## config.mk

```make
export PLATFORM = asap7
export DESIGN_NAME = fma_arbiter
export DESIGN_NICKNAME = d
export VERILOG_FILES = /design/src/rtl/fma_arbiter.sv
export SDC_FILE = /design/constraint.sdc
export NUM_CORES = 1
export LEC_CHECK = 0
export BUFFER_PORTS_ARGS = -buffer_cell BUFx2_ASAP7_75t_R
export CAP_MARGIN = 10
export CORE_AREA = 0.8 0.8 27.2 27.4
export CORNER = TC
export DETAILED_ROUTE_END_ITERATION = 6
export DIE_AREA = 0 0 28 28.2
export HOLD_SLACK_MARGIN = 2.0
export PLACE_DENSITY = 0.51
export RECOVER_POWER = 25
export SKIP_LAST_GASP = 1
export SLEW_MARGIN = 5
export SYNTH_ARGS = -nofsm -noshare
export SYNTH_HDL_FRONTEND = slang
export SYNTH_SLANG_ARGS = --single-unit
```

## constraint.sdc

```tcl
# times in ps, capacitances in fF
create_clock -name clock -period 478 [get_ports clock]
set_input_delay 0 -clock clock [delete_from_list [all_inputs] [get_ports clock]]
set_output_delay 0 -clock clock [all_outputs]
set_load 3 [all_outputs]
```

## src/rtl/fma_arbiter.sv

```systemverilog
// fma_arbiter: round-robin front end sharing one fp_fma pipeline among
// `requesters` clients. Requests are tagged {seq, client} in the FMA id,
// results are steered back by that id, and per-client credits bound how
// much of the pipeline one client can occupy.
// Optional build macro FMA_ARB_STATS_EN adds grant and issue-stall counters.

module fma_arbiter #(
  parameter int requesters      = 4,
  parameter int ibits           = 12,
  parameter int fbits           = 20,
  parameter int id_bits         = 8,
  parameter int max_outstanding = 4
) (
  input  logic                                     clock,
  input  logic                                     reset,
  input  logic [requesters-1:0]                    req_valid,
  output logic [requesters-1:0]                    req_ready,
  input  logic [requesters*(ibits+fbits)-1:0]      req_a,
  input  logic [requesters*(ibits+fbits)-1:0]      req_b,
  input  logic [requesters*2*(ibits+fbits)-1:0]    req_c,
  output logic [requesters-1:0]                    rsp_valid,
  input  logic [requesters-1:0]                    rsp_ack,
  output logic [2*(ibits+fbits):0]                 rsp_r,
  output logic [id_bits-$clog2(requesters)-1:0]    rsp_seq,
  output logic [ibits+fbits-1:0]                   fma_a,
  output logic [ibits+fbits-1:0]                   fma_b,
  output logic [2*(ibits+fbits)-1:0]               fma_c,
  output logic [id_bits-1:0]                       fma_iid,
  output logic                                     fma_ivalid,
  input  logic                                     fma_iready,
  input  logic [2*(ibits+fbits):0]                 fma_r,
  input  logic [id_bits-1:0]                       fma_oid,
  input  logic                                     fma_ovalid,
  output logic                                     fma_oack,
  output logic                                     orphan
`ifdef FMA_ARB_STATS_EN
  ,
  output logic [requesters*16-1:0]                 stat_grants,
  output logic [15:0]                              stat_stall
`endif
);

  localparam int W  = ibits + fbits;
  localparam int ix = $clog2(requesters);
  localparam int sw = id_bits - ix;
  localparam int cw = $clog2(max_outstanding + 1);

  // issue entry
  logic                 ent_valid;
  logic [W-1:0]         ent_a;
  logic [W-1:0]         ent_b;
  logic [2*W-1:0]       ent_c;
  logic [id_bits-1:0]   ent_iid;

  // per-client bookkeeping
  logic [requesters-1:0][cw-1:0] outstanding;
  logic [requesters-1:0][sw-1:0] seq;
  logic [ix-1:0]                 rr_ptr;

  // combinational arbitration / steering
  logic                  entry_free;
  logic [requesters-1:0] eligible;
  logic [requesters-1:0] grant;
  logic [requesters-1:0] done;
  logic [ix-1:0]         gidx;
  logic [ix-1:0]         rr_next;
  logic                  found;
  int                    cand;
  logic                  accept;
  logic [W-1:0]          sel_a;
  logic [W-1:0]          sel_b;
  logic [2*W-1:0]        sel_c;
  logic                  rsp_hit;
  logic                  drop;

  assign fma_a      = ent_a;
  assign fma_b      = ent_b;
  assign fma_c      = ent_c;
  assign fma_iid    = ent_iid;
  assign fma_ivalid = ent_valid;

  assign rsp_r   = fma_r;
  assign rsp_seq = fma_oid[id_bits-1:ix];

  // A client may issue only while it has credit and the entry can take a new op;
  // nothing is accepted while reset is held.
  always_comb begin
    entry_free = !ent_valid || fma_iready;
    eligible   = '0;
    for (int i = 0; i < requesters; i++) begin
      eligible[i] = reset && req_valid[i] &&
                    (outstanding[i] < cw'(max_outstanding)) && entry_free;
    end
  end

  // Round-robin search: first eligible client at or after rr_ptr, wrapping.
  always_comb begin
    grant = '0;
    gidx  = '0;
    found = 1'b0;
    cand  = 0;
    for (int o = 0; o < requesters; o++) begin
      cand = int'(rr_ptr) + o;
      if (cand >= requesters) cand = cand - requesters;
      if (!found && eligible[cand]) begin
        found       = 1'b1;
        grant[cand] = 1'b1;
        gidx        = ix'(cand);
      end
    end
    accept    = found;
    req_ready = grant;
    rr_next   = (gidx == ix'(requesters - 1)) ? '0 : gidx + ix'(1);
  end

  // Select the granted client's operands for the issue entry.
  always_comb begin
    sel_a = '0;
    sel_b = '0;
    sel_c = '0;
    for (int i = 0; i < requesters; i++) begin
      if (grant[i]) begin
        sel_a = req_a[i*W +: W];
        sel_b = req_b[i*W +: W];
        sel_c = req_c[i*2*W +: 2*W];
      end
    end
  end

  // Steer the FMA result by its id; results for clients without credit
  // (or with an out-of-range index) are orphans and are drained unconditionally.
  always_comb begin
    rsp_valid = '0;
    for (int i = 0; i < requesters; i++) begin
      if (fma_ovalid && (fma_oid[ix-1:0] == ix'(i)) && (outstanding[i] != '0)) begin
        rsp_valid[i] = 1'b1;
      end
    end
    rsp_hit  = |rsp_valid;
    done     = rsp_valid & rsp_ack;
    fma_oack = rsp_hit ? |done : 1'b1;
    drop     = fma_ovalid && !rsp_hit;
  end

  // Issue entry: load on accept, empty when the FMA takes it, otherwise hold.
  always_ff @(posedge clock or negedge reset) begin
    if (!reset) begin
      ent_valid <= 1'b0;
      ent_a     <= '0;
      ent_b     <= '0;
      ent_c     <= '0;
      ent_iid   <= '0;
    end else if (accept) begin
      ent_valid <= 1'b1;
      ent_a     <= sel_a;
      ent_b     <= sel_b;
      ent_c     <= sel_c;
      ent_iid   <= {seq[gidx], gidx};
    end else if (fma_iready) begin
      ent_valid <= 1'b0;
    end
  end

  // Credits: +1 on accept, -1 on response handshake, unchanged when both.
  always_ff @(posedge clock or negedge reset) begin
    if (!reset) begin
      outstanding <= '0;
    end else begin
      for (int i = 0; i < requesters; i++) begin
        if (grant[i] && !done[i]) begin
          outstanding[i] <= outstanding[i] + cw'(1);
        end else if (!grant[i] && done[i]) begin
          outstanding[i] <= outstanding[i] - cw'(1);
        end
      end
    end
  end

  // Per-client sequence numbers and the round-robin pointer advance on accept.
  always_ff @(posedge clock or negedge reset) begin
    if (!reset) begin
      seq    <= '0;
      rr_ptr <= '0;
    end else if (accept) begin
      seq[gidx] <= seq[gidx] + sw'(1);
      rr_ptr    <= rr_next;
    end
  end

  // Sticky flag for results that arrived with no client waiting for them.
  always_ff @(posedge clock or negedge reset) begin
    if (!reset) begin
      orphan <= 1'b0;
    end else if (drop) begin
      orphan <= 1'b1;
    end
  end

`ifdef FMA_ARB_STATS_EN
  // Saturating per-client grant counters and issue-stall cycle counter.
  always_ff @(posedge clock or negedge reset) begin
    if (!reset) begin
      stat_grants <= '0;
      stat_stall  <= '0;
    end else begin
      for (int i = 0; i < requesters; i++) begin
        if (grant[i] && (stat_grants[i*16 +: 16] != 16'hFFFF)) begin
          stat_grants[i*16 +: 16] <= stat_grants[i*16 +: 16] + 16'd1;
        end
      end
      if (ent_valid && !fma_iready && (stat_stall != 16'hFFFF)) begin
        stat_stall <= stat_stall + 16'd1;
      end
    end
  end
`else
`endif

endmodule

```

==> results.txt, run 1 <==
Worst min path class - primary input to flop
Worst Hold Path EP - fma_b[30]
Vias in the first global route - 16500
Arrival time worst endpoint - 533 ps
IO Pins - 815
Antenna diodes - 0
Status - finished, violations left
Routed length on M3 - 3080 µm
Crit Path Max Fanout - 82
Total gr overflow - 0
Final Hold Viols - 0
FP Rows - 98
R2R Setup Slk - 7 ps
Crit path largest cell delay - 69 ps
CTS buffer count - 17
R2r worst-path depth - 12
Via Count - 19100
CTS root buf - BUFx8
Fmax - 2130 MHz
Bufs and invs on worst path - 4
Reg2reg end - fma_a[6]
Setup Skew - 9.40 ps
DIE WIDTH - 28 µm
CP max stage cell - DFFASRHQNx1
Die footprint - 790 µm²
Max Cap Viol - 0
Average cell area after synthesis - 0.146 µm²
R2r startpoint - fma_ivalid
Critical path type - flop to flop
Clock Sinks - 176
Drt first pass iters - 5
Failing checks - slew limit
WHS Path Cells - 6
WP data required - 540 ps
Post-synth cell types - 38
Slew @ Worst Pin - 411 ps
Worst rel slew slack - -0.283
Largest net degree at the start of global routing - 84
IO Port Bufs - 672
Worst skew pair latency - 86 ps
CTS tree - done
RSZ-0062 raised after global routing - true
Post-layout util - 0.399
Layout cell share with drive strength beyond 1 - 0.651
Global-route wire length before repair - 9350 µm
Setup crit start kind - flop
Busiest grt layer - M2
Crit-path cells - OAI21x1 > BUFx3 > NOR3x1 > AO21x1 > NAND2x2 > OR2x6 > CKINVDCx12 > AO221x1 > AO221x1 > BUFx2 > OA21x2 > BUFx2
Max clock buf depth - 2
Peak VDD IR - 3.73 mV
Tmin final - 471 ps
Pins Over Slew Limit - 80
Post-Syn Area - 162 µm²
Post-Synthesis Cells - 1111
Leakage - 204 nW
Pwr dens - 11000 nW/µm²
Final wirelength - 6870 µm
Initial Util - 0.233
Antenna Violating Nets Remaining - 0
Fillers - 3468
Critical hold path startpoint - req_b[62]
Die Y - 28.2 µm
DRC Markers - 0
Final critical-path share of the clock period - 0.984
Routed len/inst - 2.41 µm
Gp weighted congestion - 0.589
FF+latch count, synth - 176
Clock Pin Slew Worst Setup and Hold Paths - 14 ps
GR Util M4 - 0.0394
Area growth from synthesis to layout - 71.3%
Sequential element share of the synthesized area - 0.411
Top cell family by delay on the critical path - compound AO/OA/AOI/OAI gates
Final setup vio count - 0
Total global-route track usage - 0.0951
Area of the core - 697 µm²
Via density - 6.67
DR WL M4 - 1050 µm
Detailed placement HPWL - 4790 µm
DP Cell Count - 2060
GR Util M2 - 0.204
CP Capture Type - flop
Yosys warns - 1
Initial DRC Count - 618
Non-Filler Instances - 2857
Final net count - 3197
M3 usage - 0.175
H-tree depth - 4
Wl on M2 - 2190 µm
-- repair_timing --
| item | in CTS | in global routing |
|---|---|---|
| hold buffers | 421 | 327 |
| setup endpoints to repair | 0 | 74 |
| gates resized for setup | 0 | 9 |
| setup buffers | 0 | 17 |
| hold endpoints to repair | 261 | 214 |
-- how the worst max path moves through the flow --
stage                              start        end  slack [ps]  depth (start not counted)
final                         fma_ivalid   fma_a[6]           7                         12
after CTS                 outstanding[8]  fma_c[18]          14                         12
after floorplan           outstanding[8]   fma_b[0]          89                         13
after global routing          fma_ivalid   fma_a[6]          -1                         12
after detailed placement  outstanding[8]   fma_a[6]          50                          9
after global placement    outstanding[8]  fma_c[17]          57                         10
-- layer usage --
metal | vias up | share of wire
M1 | 6853 | -
M2 | 9679 | 0.32
M3 | 1959 | 0.45
M4 | 573 | 0.15
M5 | 4 | 0.081
M6 | 2 | 0
M7 | - | 0
-- report_power, final --
part           internal [W]  leakage, nW  switching [W]  total [W]
clock network      0.000277         10.8       0.000205   0.000482
logic              0.000917          162       0.000810    0.00173
registers          0.000765         31.5      0.0000960   0.000861
total               0.00196          204        0.00111    0.00307
-- registers in the layout (all words and copies together), names as in the netlist --
name / cells
orphan: 1
fma_ivalid: 1
fma_c: 64
rr_ptr: 2
fma_a: 32
seq: 24
fma_b: 32
outstanding: 12
fma_iid: 8
-- layout by cell type, fill, tap and decap left out, types with 11 or more instances in the layout --
cell type / Yosys / final
DFFASRHQNx1: 176 / 176
XNOR2x2: 11 / 11
NAND2x1: 30 / 29
AO221x1: 256 / 256
BUFx2: 152 / 1422
INVx1: 165 / 164
BUFx16f: 0 / 16
AND2x2: 17 / 16
OA21x2: 151 / 151
TIEHIx1: 1 / 176
BUFx3: 4 / 34
NOR2x1: 16 / 16
AO21x1: 35 / 35
-- tightest hold or removal path: stages --
cell and delay, ps:
BUFx2 15, AO221x1 22, AO221x1 21, BUFx2 17, OA21x2 15, BUFx2 17
-- stage by stage --
step / cell area, µm² / power, W / setup WS [ps] / hold WS (ps) / setup TNS [ps]
after global routing: 278 / 0.00319 / -1.30 / 2.28 / -1.30
after CTS: 253 / 0.00296 / 13.9 / -46.9 / 0
final: 278 / 0.00307 / 7.42 / 6.84 / 0
after global placement: 214 / 0.00223 / 57.4 / 0.0617 / 0
after floorplan: 170 / 0.00185 / 89.5 / -21.2 / 0
after detailed placement: 214 / 0.00223 / 49.8 / 0.0617 / 0
-- synth_stat cells --
master,n,area [µm²]
NAND3x1,6,0.962
BUFx12f,14,3.67
AO21x1,35,3.06
NAND2x2,2,0.292
BUFx2,152,11.1
NAND2x1,30,2.62
FAx1,2,0.408
BUFx4f,1,0.117
DFFASRHQNx1,176,66.7
AND2x2,17,1.49
AO32x1,6,0.700
OA22x2,1,0.146
INVx1,165,7.22
AND5x1,1,0.117
AO221x1,256,37.3
NOR2x1,16,1.40
BUFx4,1,0.102
INVx8,1,0.146
OR2x2,3,0.262
AOI21x1,8,0.933
BUFx6f,3,0.437
NOR3x1,3,0.481
OR5x1,1,0.117
AOI22x1,1,0.146
AND4x1,10,1.02
XOR2x2,4,0.642
AND3x1,6,0.525
OA211x2,7,0.816
OR2x6,1,0.175
OAI21x1,7,0.816
AO22x1,1,0.131
OA31x2,1,0.219
TIEHIx1,1,0.0437
OR4x1,1,0.102
OA21x2,151,15.4
OR3x1,5,0.437
XNOR2x2,11,1.76
BUFx3,4,0.350
-- kinds of logic after synthesis --
group	synth area share
AOI/OAI and AO/OA	0.368
xor gates and xnor gates	0.0148
adders and majority gates	0.00251
buffers and inverters	0.142
DFF	0.411
other	0.000269
and+or+nand+nor	0.0616
-- area by class of cell --
| class | instances | area, µm² | area share |
|---|---|---|---|
| clock buffer | 21 | 5.96 | 0.0214 |
| multi-input combinational | 593 | 72.6 | 0.261 |
| sequential | 176 | 66.7 | 0.240 |
| inverter | 166 | 7.63 | 0.0274 |
| clock inverter | 11 | 1.76 | 0.00634 |
| tie | 176 | 7.70 | 0.0277 |
| tap | 246 | 7.17 | 0.0258 |
| timing repair buffer | 1468 | 109 | 0.391 |
Power figures use the tool's default switching activity.
==> run 2: changes to the inputs <==
--- a/config.mk
+++ b/config.mk
@@ -7,15 +7,16 @@
 export LEC_CHECK = 0
 export BUFFER_PORTS_ARGS = -buffer_cell BUFx2_ASAP7_75t_R
 export CAP_MARGIN = 10
-export CORE_AREA = 0.8 0.8 27.2 27.4
+export CELL_PAD_IN_SITES_DETAIL_PLACEMENT = 0
+export CELL_PAD_IN_SITES_GLOBAL_PLACEMENT = 2
+export CORE_AREA = 0.8 0.8 27.5 27.7
 export CORNER = TC
 export DETAILED_ROUTE_END_ITERATION = 6
-export DIE_AREA = 0 0 28 28.2
+export DIE_AREA = 0 0 28.3 28.5
 export HOLD_SLACK_MARGIN = 2.0
-export PLACE_DENSITY = 0.51
+export PLACE_DENSITY = 0.75
 export RECOVER_POWER = 25
 export SKIP_LAST_GASP = 1
-export SLEW_MARGIN = 5
 export SYNTH_ARGS = -nofsm -noshare
 export SYNTH_HDL_FRONTEND = slang
 export SYNTH_SLANG_ARGS = --single-unit
==> run 2 against run 1 <==
  * The flow still finishes with violations (slew limit)
  * Core utilization shrank 0.65 points
  * Routed wire length grew 3.0%
  * Global-route usage up 0.087 points
  * First-iteration DRC count increased by 9.9%
  * Die area grew 2.1%
  * Worst setup slack worse by 0.66 ps
  * Clock skew is 0.89 ps lower
  * Sequential power is essentially flat
  * Sequential cell count did not move
  * Hold slack got worse by 1.1 ps
  * Largest power group unchanged
==> results.txt, run 2 (same netlist as run 1, synthesis figures left out) <==
Status - finished, violations left (unchanged)
Failing checks - slew limit (unchanged)
Worst min path class - primary input to flop (unchanged)
Setup crit start kind - flop (unchanged)
IO Port Bufs - 672 (unchanged)
Via density - 6.69 (was 6.67)
Final worst slack - 6.77 ps (was 7.42 ps)
Total global-route track usage - 0.0960 (was 0.0951)
Layout cell share with drive strength beyond 1 - 0.655 (was 0.651)
H-tree depth - 4 (unchanged)
Clock Sinks - 176 (unchanged)
Via Count - 19300 (was 19100)
Gp weighted congestion - 0.593 (was 0.589)
Max Cap Viol - 0 (unchanged)
R2R Setup Slk - 7 ps (about the same)
Routed len/inst - 2.45 µm (was 2.41 µm)
Pre-CTS setup slack - 33.2 ps (was 49.8 ps)
Pins Over Slew Limit - 84 (was 80)
R2r startpoint - outstanding[8] (was fma_ivalid)
Initial Util - 0.228 (was 0.233)
Fillers - 3559 (was 3468)
Global-route wire length before repair - 9600 µm (was 9350 µm)
Final critical-path share of the clock period - 0.986 (was 0.984)
DIE WIDTH - 28.3 µm (was 28 µm)
Arrival time worst endpoint - 534 ps (was 533 ps)
Final net count - 3226 (was 3197)
Post-layout util - 0.393 (was 0.399)
Pwr dens - 10900 nW/µm² (was 11000 nW/µm²)
CP Capture Type - flop (unchanged)
Final setup vio count - 0 (unchanged)
Final Hold Viols - 0 (unchanged)
Worst skew pair latency - 84 ps (was 86 ps)
Tmin final - 471 ps (about the same)
Area of the core - 713 µm² (was 697 µm²)
Max reg flops - 64 (unchanged)
Max clock buf depth - 2 (unchanged)
CTS root buf - BUFx8 (unchanged)
Smallest hold slack - 5.74 ps (was 6.84 ps)
Commonest non-fill, non-tap cell in the layout - BUFx2 (unchanged)
Placed inst area - 214 µm² (about the same)
Most frequent cells in the layout - BUFx2 (1466), AO221x1 (256), DFFASRHQNx1 (176), TIEHIx1 (176), INVx1 (164) (was BUFx2 (1422), AO221x1 (256), DFFASRHQNx1 (176), TIEHIx1 (176), INVx1 (164))
CTS buffer count - 17 (unchanged)
Peak VDD IR - 4.18 mV (was 3.73 mV)
FP Rows - 99 (was 98)
Antenna diodes - 0 (unchanged)
Vias in the first global route - 16500 (about the same)
Initial DRC Count - 679 (was 618)
R2r worst-path depth - 11 (was 12)
Critical hold path startpoint - rsp_ack[0] (was req_b[62])
CTS tree - done (unchanged)
Crit Path Max Fanout - 73 (was 82)
Final Cell Area - 280 µm² (was 278 µm²)
Leakage - 205 nW (was 204 nW)
Area growth from synthesis to layout - 72.3% (was 71.3%)
Die Y - 28.5 µm (was 28.2 µm)
Antenna Violating Nets Remaining - 0 (unchanged)
Critical path type - flop to flop (unchanged)
Worst Hold Path EP - outstanding[2] (was fma_b[30])
Final wirelength - 7080 µm (was 6870 µm)
Drt first pass iters - 7 (was 5)
Clock Pin Slew Worst Setup and Hold Paths - 16 ps (was 14 ps)
Fmax - 2120 MHz (was 2130 MHz)
Slew @ Worst Pin - 450 ps (was 411 ps)
WHS Path Cells - 7 (was 6)
Setup Skew - 8.51 ps (was 9.40 ps)
Reg2reg end - fma_a[5] (was fma_a[6])
DRC Markers - 0 (unchanged)
Largest net degree at the start of global routing - 92 (was 84)
Detailed placement HPWL - 4880 µm (was 4790 µm)
Worst rel slew slack - -0.405 (was -0.283)
Die footprint - 807 µm² (was 790 µm²)
Setup TNS - 0 ps (unchanged)
IO Pins - 815 (unchanged)
WP data required - 541 ps (was 540 ps)
Total gr overflow - 0 (unchanged)
==> run 2: cell types whose count changed in the layout (fill, tap and decap cells not counted), sizes merged <==
cell | previous run | this run
INV | 173 | 175
BUF | 1489 | 1517
CKINVDC | 4 | 3
==> run 2: worst max path at each step <==
stage                              end  slack, ps            from  cells after the start
after global routing         fma_c[49]       -0.4  outstanding[8]                     11
after CTS                 req_ready[3]          3  outstanding[8]                      8
after global placement       fma_b[29]         39  outstanding[8]                     10
final                         fma_a[5]          7  outstanding[8]                     11
after floorplan               fma_b[0]         89  outstanding[8]                     13
after detailed placement     fma_b[25]         33  outstanding[8]                     10
==> run 2: per-stage QoR <==
stage | std cells | power (W)
floorplan | 1286 | 0.00185
global placement | 2057 | 0.00222
detailed placement | 2057 | 0.00222
CTS | 2510 | 0.00295
global route | 2888 | 0.00317
finish | 2888 | 0.00306
==> run 2: per-layer routing <==
| metal | vias to the layer above | wire length (µm) | track usage |
|---|---|---|---|
| M2 | 9762 | 2130 | 0.201 |
| M7 | - | 0 | 0 |
| M1 | 6911 | - | - |
| M4 | 620 | 1180 | 0.0463 |
| M5 | 0 | 562 | 0.0514 |
| M6 | 0 | 0 | 0.00442 |
| M3 | 2022 | 3200 | 0.175 |
==> run 2: critical path: stages, from the launching register on <==
cell	delay [ps]
DFFASRHQNx1	84
NAND2x2	35
OA31x2	34
OA21x2	31
NAND2x2	17
OR2x6	36
INVx8	23
AO221x1	62
AO221x1	27
BUFx2	19
BUFx2	16
OA21x2	20
==> run 2: cell type report <==
cell class	instances	area [µm²]	share of cell area
Tie cell	176	7.70	0.0275
Inverter	166	7.39	0.0264
Clock buffer	20	5.86	0.0209
Multi-Input combinational cell	593	72.6	0.259
Sequential cell	176	66.7	0.238
Clock inverter	12	2.01	0.00719
Timing Repair Buffer	1497	110	0.394
Tap cell	248	7.23	0.0258
==> run 2: power breakdown <==
group	switching (W)	total, W	internal [W]
Combinational	0.000803	0.00170	0.000895
Sequential	0.0000977	0.000863	0.000765
Clock	0.000216	0.000494	0.000278
==> run 2: what timing repair did <==
| action | in CTS | in global routing |
|---|---|---|
| setup endpoints to repair | 0 | 80 |
| resized for setup | 0 | 3 |
| setup buffers | 0 | 6 |
| hold buffers | 421 | 372 |
| endpoints found under the hold margin | 253 | 213 |
==> run 3: changes to the inputs <==
--- a/config.mk
+++ b/config.mk
@@ -7,14 +7,14 @@
 export LEC_CHECK = 0
 export BUFFER_PORTS_ARGS = -buffer_cell BUFx2_ASAP7_75t_R
 export CAP_MARGIN = 10
-export CELL_PAD_IN_SITES_DETAIL_PLACEMENT = 0
-export CELL_PAD_IN_SITES_GLOBAL_PLACEMENT = 2
-export CORE_AREA = 0.8 0.8 27.5 27.7
+export CELL_PAD_IN_SITES_DETAIL_PLACEMENT = 1
+export CELL_PAD_IN_SITES_GLOBAL_PLACEMENT = 1
+export CORE_AREA = 0.8 0.8 27.4 27.6
 export CORNER = TC
 export DETAILED_ROUTE_END_ITERATION = 6
-export DIE_AREA = 0 0 28.3 28.5
+export DIE_AREA = 0 0 28.2 28.4
 export HOLD_SLACK_MARGIN = 2.0
-export PLACE_DENSITY = 0.75
+export PLACE_DENSITY = 0.63
 export RECOVER_POWER = 25
 export SKIP_LAST_GASP = 1
 export SYNTH_ARGS = -nofsm -noshare
==> run 3 against run 2 <==
  * The run ends with slew limit, setup timing unresolved
  * Clock power down 2%
  * Combinational power about the same
  * Sequential cell count did not move
  * Register-to-register slack got worse by 35 ps
  * Sequential power rose by 0.8%
  * Cell count up 0.28%
==> results.txt, run 3 (same netlist as run 1, synthesis figures left out) <==
Setup Skew - 8.34 ps (was 8.51 ps)
Pwr dens - 10900 nW/µm² (about the same)
Clock Sinks - 176 (unchanged)
CTS buffer count - 17 (unchanged)
Wl on M2 - 2460 µm (was 2130 µm)
WP data required - 540 ps (was 541 ps)
Crit Path Max Fanout - 67 (was 73)
Smallest hold slack - 6.38 ps (was 5.74 ps)
Non-Filler Instances - 2896 (was 2888)
Status - finished, violations left (unchanged)
Layout cell share with drive strength beyond 1 - 0.656 (was 0.655)
CTS root buf - BUFx8 (unchanged)
DR WL M4 - 1070 µm (was 1180 µm)
Tmin final - 507 ps (was 471 ps)
DP Cell Count - 2059 (was 2057)
Post-layout util - 0.395 (was 0.393)
Final net count - 3234 (was 3226)
Total global-route track usage - 0.0988 (was 0.0960)
Worst skew pair latency - 84 ps (about the same)
Global-route wire length before repair - 9820 µm (was 9600 µm)
Clock Pin Slew Worst Setup and Hold Paths - 16 ps (about the same)
Critical hold path startpoint - rsp_ack[3] (was rsp_ack[0])
Leakage - 205 nW (about the same)
Max Cap Viol - 0 (unchanged)
Top Layer Used - M5 (unchanged)
Largest net degree at the start of global routing - 144 (was 92)
Final critical-path share of the clock period - 1.06 (was 0.986)
Critical path type - flop to flop (unchanged)
Antenna diodes - 0 (unchanged)
Failing checks - slew limit, setup timing (was slew limit)
Final worst slack - -28.5 ps (was 6.77 ps)
Initial DRC Count - 625 (was 679)
Placed inst area - 214 µm² (about the same)
Detailed placement HPWL - 4970 µm (was 4880 µm)
Antenna Violating Nets Remaining - 0 (unchanged)
Max clock buf depth - 2 (unchanged)
Area growth from synthesis to layout - 72.8% (was 72.3%)
FP Rows - 99 (unchanged)
Commonest non-fill, non-tap cell in the layout - BUFx2 (unchanged)
Routed len/inst - 2.70 µm (was 2.45 µm)
Gp weighted congestion - 0.603 (was 0.593)
Worst min path class - primary input to flop (unchanged)
Final wirelength - 7820 µm (was 7080 µm)
IO Port Bufs - 672 (unchanged)
Final Hold Viols - 0 (unchanged)
Via Count - 19800 (was 19300)
Most frequent cells in the layout - BUFx2 (1476), AO221x1 (256), DFFASRHQNx1 (176), TIEHIx1 (176), INVx1 (164) (was BUFx2 (1466), AO221x1 (256), DFFASRHQNx1 (176), TIEHIx1 (176), INVx1 (164))
Arrival time worst endpoint - 568 ps (was 534 ps)
Crit path largest cell delay - 74 ps (was 84 ps)
Die footprint - 801 µm² (was 807 µm²)
Setup crit start kind - flop (unchanged)
Final setup vio count - 38 (was 0)
Total gr overflow - 0 (unchanged)
Drt first pass iters - 5 (was 7)
Crit-path cells - OAI21x1 > NOR2x1 > OR2x2 > AO21x1 > INVx3 > BUFx6f > AO221x1 > AO221x1 > BUFx2 > OA21x2 > BUFx2 (was NAND2x2 > OA31x2 > OA21x2 > NAND2x2 > OR2x6 > INVx8 > AO221x1 > AO221x1 > BUFx2 > BUFx2 > OA21x2)
Slew @ Worst Pin - 445 ps (was 450 ps)
Initial Util - 0.229 (was 0.228)
CP max stage cell - DFFASRHQNx1 (unchanged)
CTS tree - done (unchanged)
R2r startpoint - fma_ivalid (was outstanding[8])
IO Pins - 815 (unchanged)
Vias in the first global route - 16900 (was 16500)
Fmax - 1970 MHz (was 2120 MHz)
Via density - 6.83 (was 6.69)
CP startpoint - fma_ivalid (was outstanding[8])
Worst rel slew slack - -0.391 (was -0.405)
Pins Over Slew Limit - 79 (was 84)
Pre-CTS setup slack - 47.3 ps (was 33.2 ps)
H-tree depth - 4 (unchanged)
Peak VDD IR - 3.74 mV (was 4.18 mV)
CP Capture Type - flop (unchanged)
Area of the core - 710 µm² (was 713 µm²)
DIE WIDTH - 28.2 µm (was 28.3 µm)
Routed length on M3 - 3680 µm (was 3200 µm)
Final Cell Area - 281 µm² (was 280 µm²)
Max reg flops - 64 (unchanged)
DRC Markers - 0 (unchanged)
Die Y - 28.4 µm (was 28.5 µm)
[run 3: cell type report]
type	instances	area, µm²
flip-flops and latches	176	66.7
well taps	248	7.23
clock buffers	21	5.99
fillers	4702	430
clock inverters	11	1.97
repair buffers	1505	111
inverters	166	7.39
tie cells	176	7.70
multi-input cells	593	72.6
[run 3: worst max-delay path, delay by kind of cell (launching register included)]
| kind | cells | cell delay (ps) |
|---|---|---|
| simple gates | 2 | 65 |
| compound gates | 5 | 181 |
| flops | 1 | 74 |
| buf+inv | 4 | 75 |
[run 3: where the power goes]
| group | switching, W | internal [W] |
|---|---|---|
| combinational | 0.000828 | 0.000889 |
| clock | 0.000205 | 0.000279 |
| sequential | 0.000105 | 0.000766 |
[run 3: path summary, 6_finish.rpt]
check / endpoint / slack (ps) / depth (start not counted)
setup / recovery: fma_a[10] / -29 / 11
hold / removal: outstanding[11] / 6 / 6
setup reg to reg: fma_a[10] / -29 / 11
hold reg to reg: seq[13] / 60 / 1
max in group asynchronous: fma_c[56] / 122 / 8
min in group asynchronous: rr_ptr[0] / 12 / 6
[run 3: per-layer routing]
layer / up-vias / track usage
M5: 0 / 0.0449
M6: 0 / 0.00543
M3: 1891 / 0.189
M7: - / 0
M1: 6927 / -
M2: 10400 / 0.205
M4: 614 / 0.0449
[run 3: per-stage QoR]
| step | total power, W | setup TNS, ps |
|---|---|---|
| final | 0.00307 | -560 |
| after global placement | 0.00223 | 0 |
| after CTS | 0.00294 | 0 |
| after global routing | 0.00318 | -92.6 |
| after floorplan | 0.00185 | 0 |
| after detailed placement | 0.00224 | 0 |
[run 3: repair_timing]
item,CTS,global route
hold buffers,421,381
setup buffers,0,3
endpoints found under the hold margin,265,212
setup endpoints to repair,0,45
resized for setup,0,1
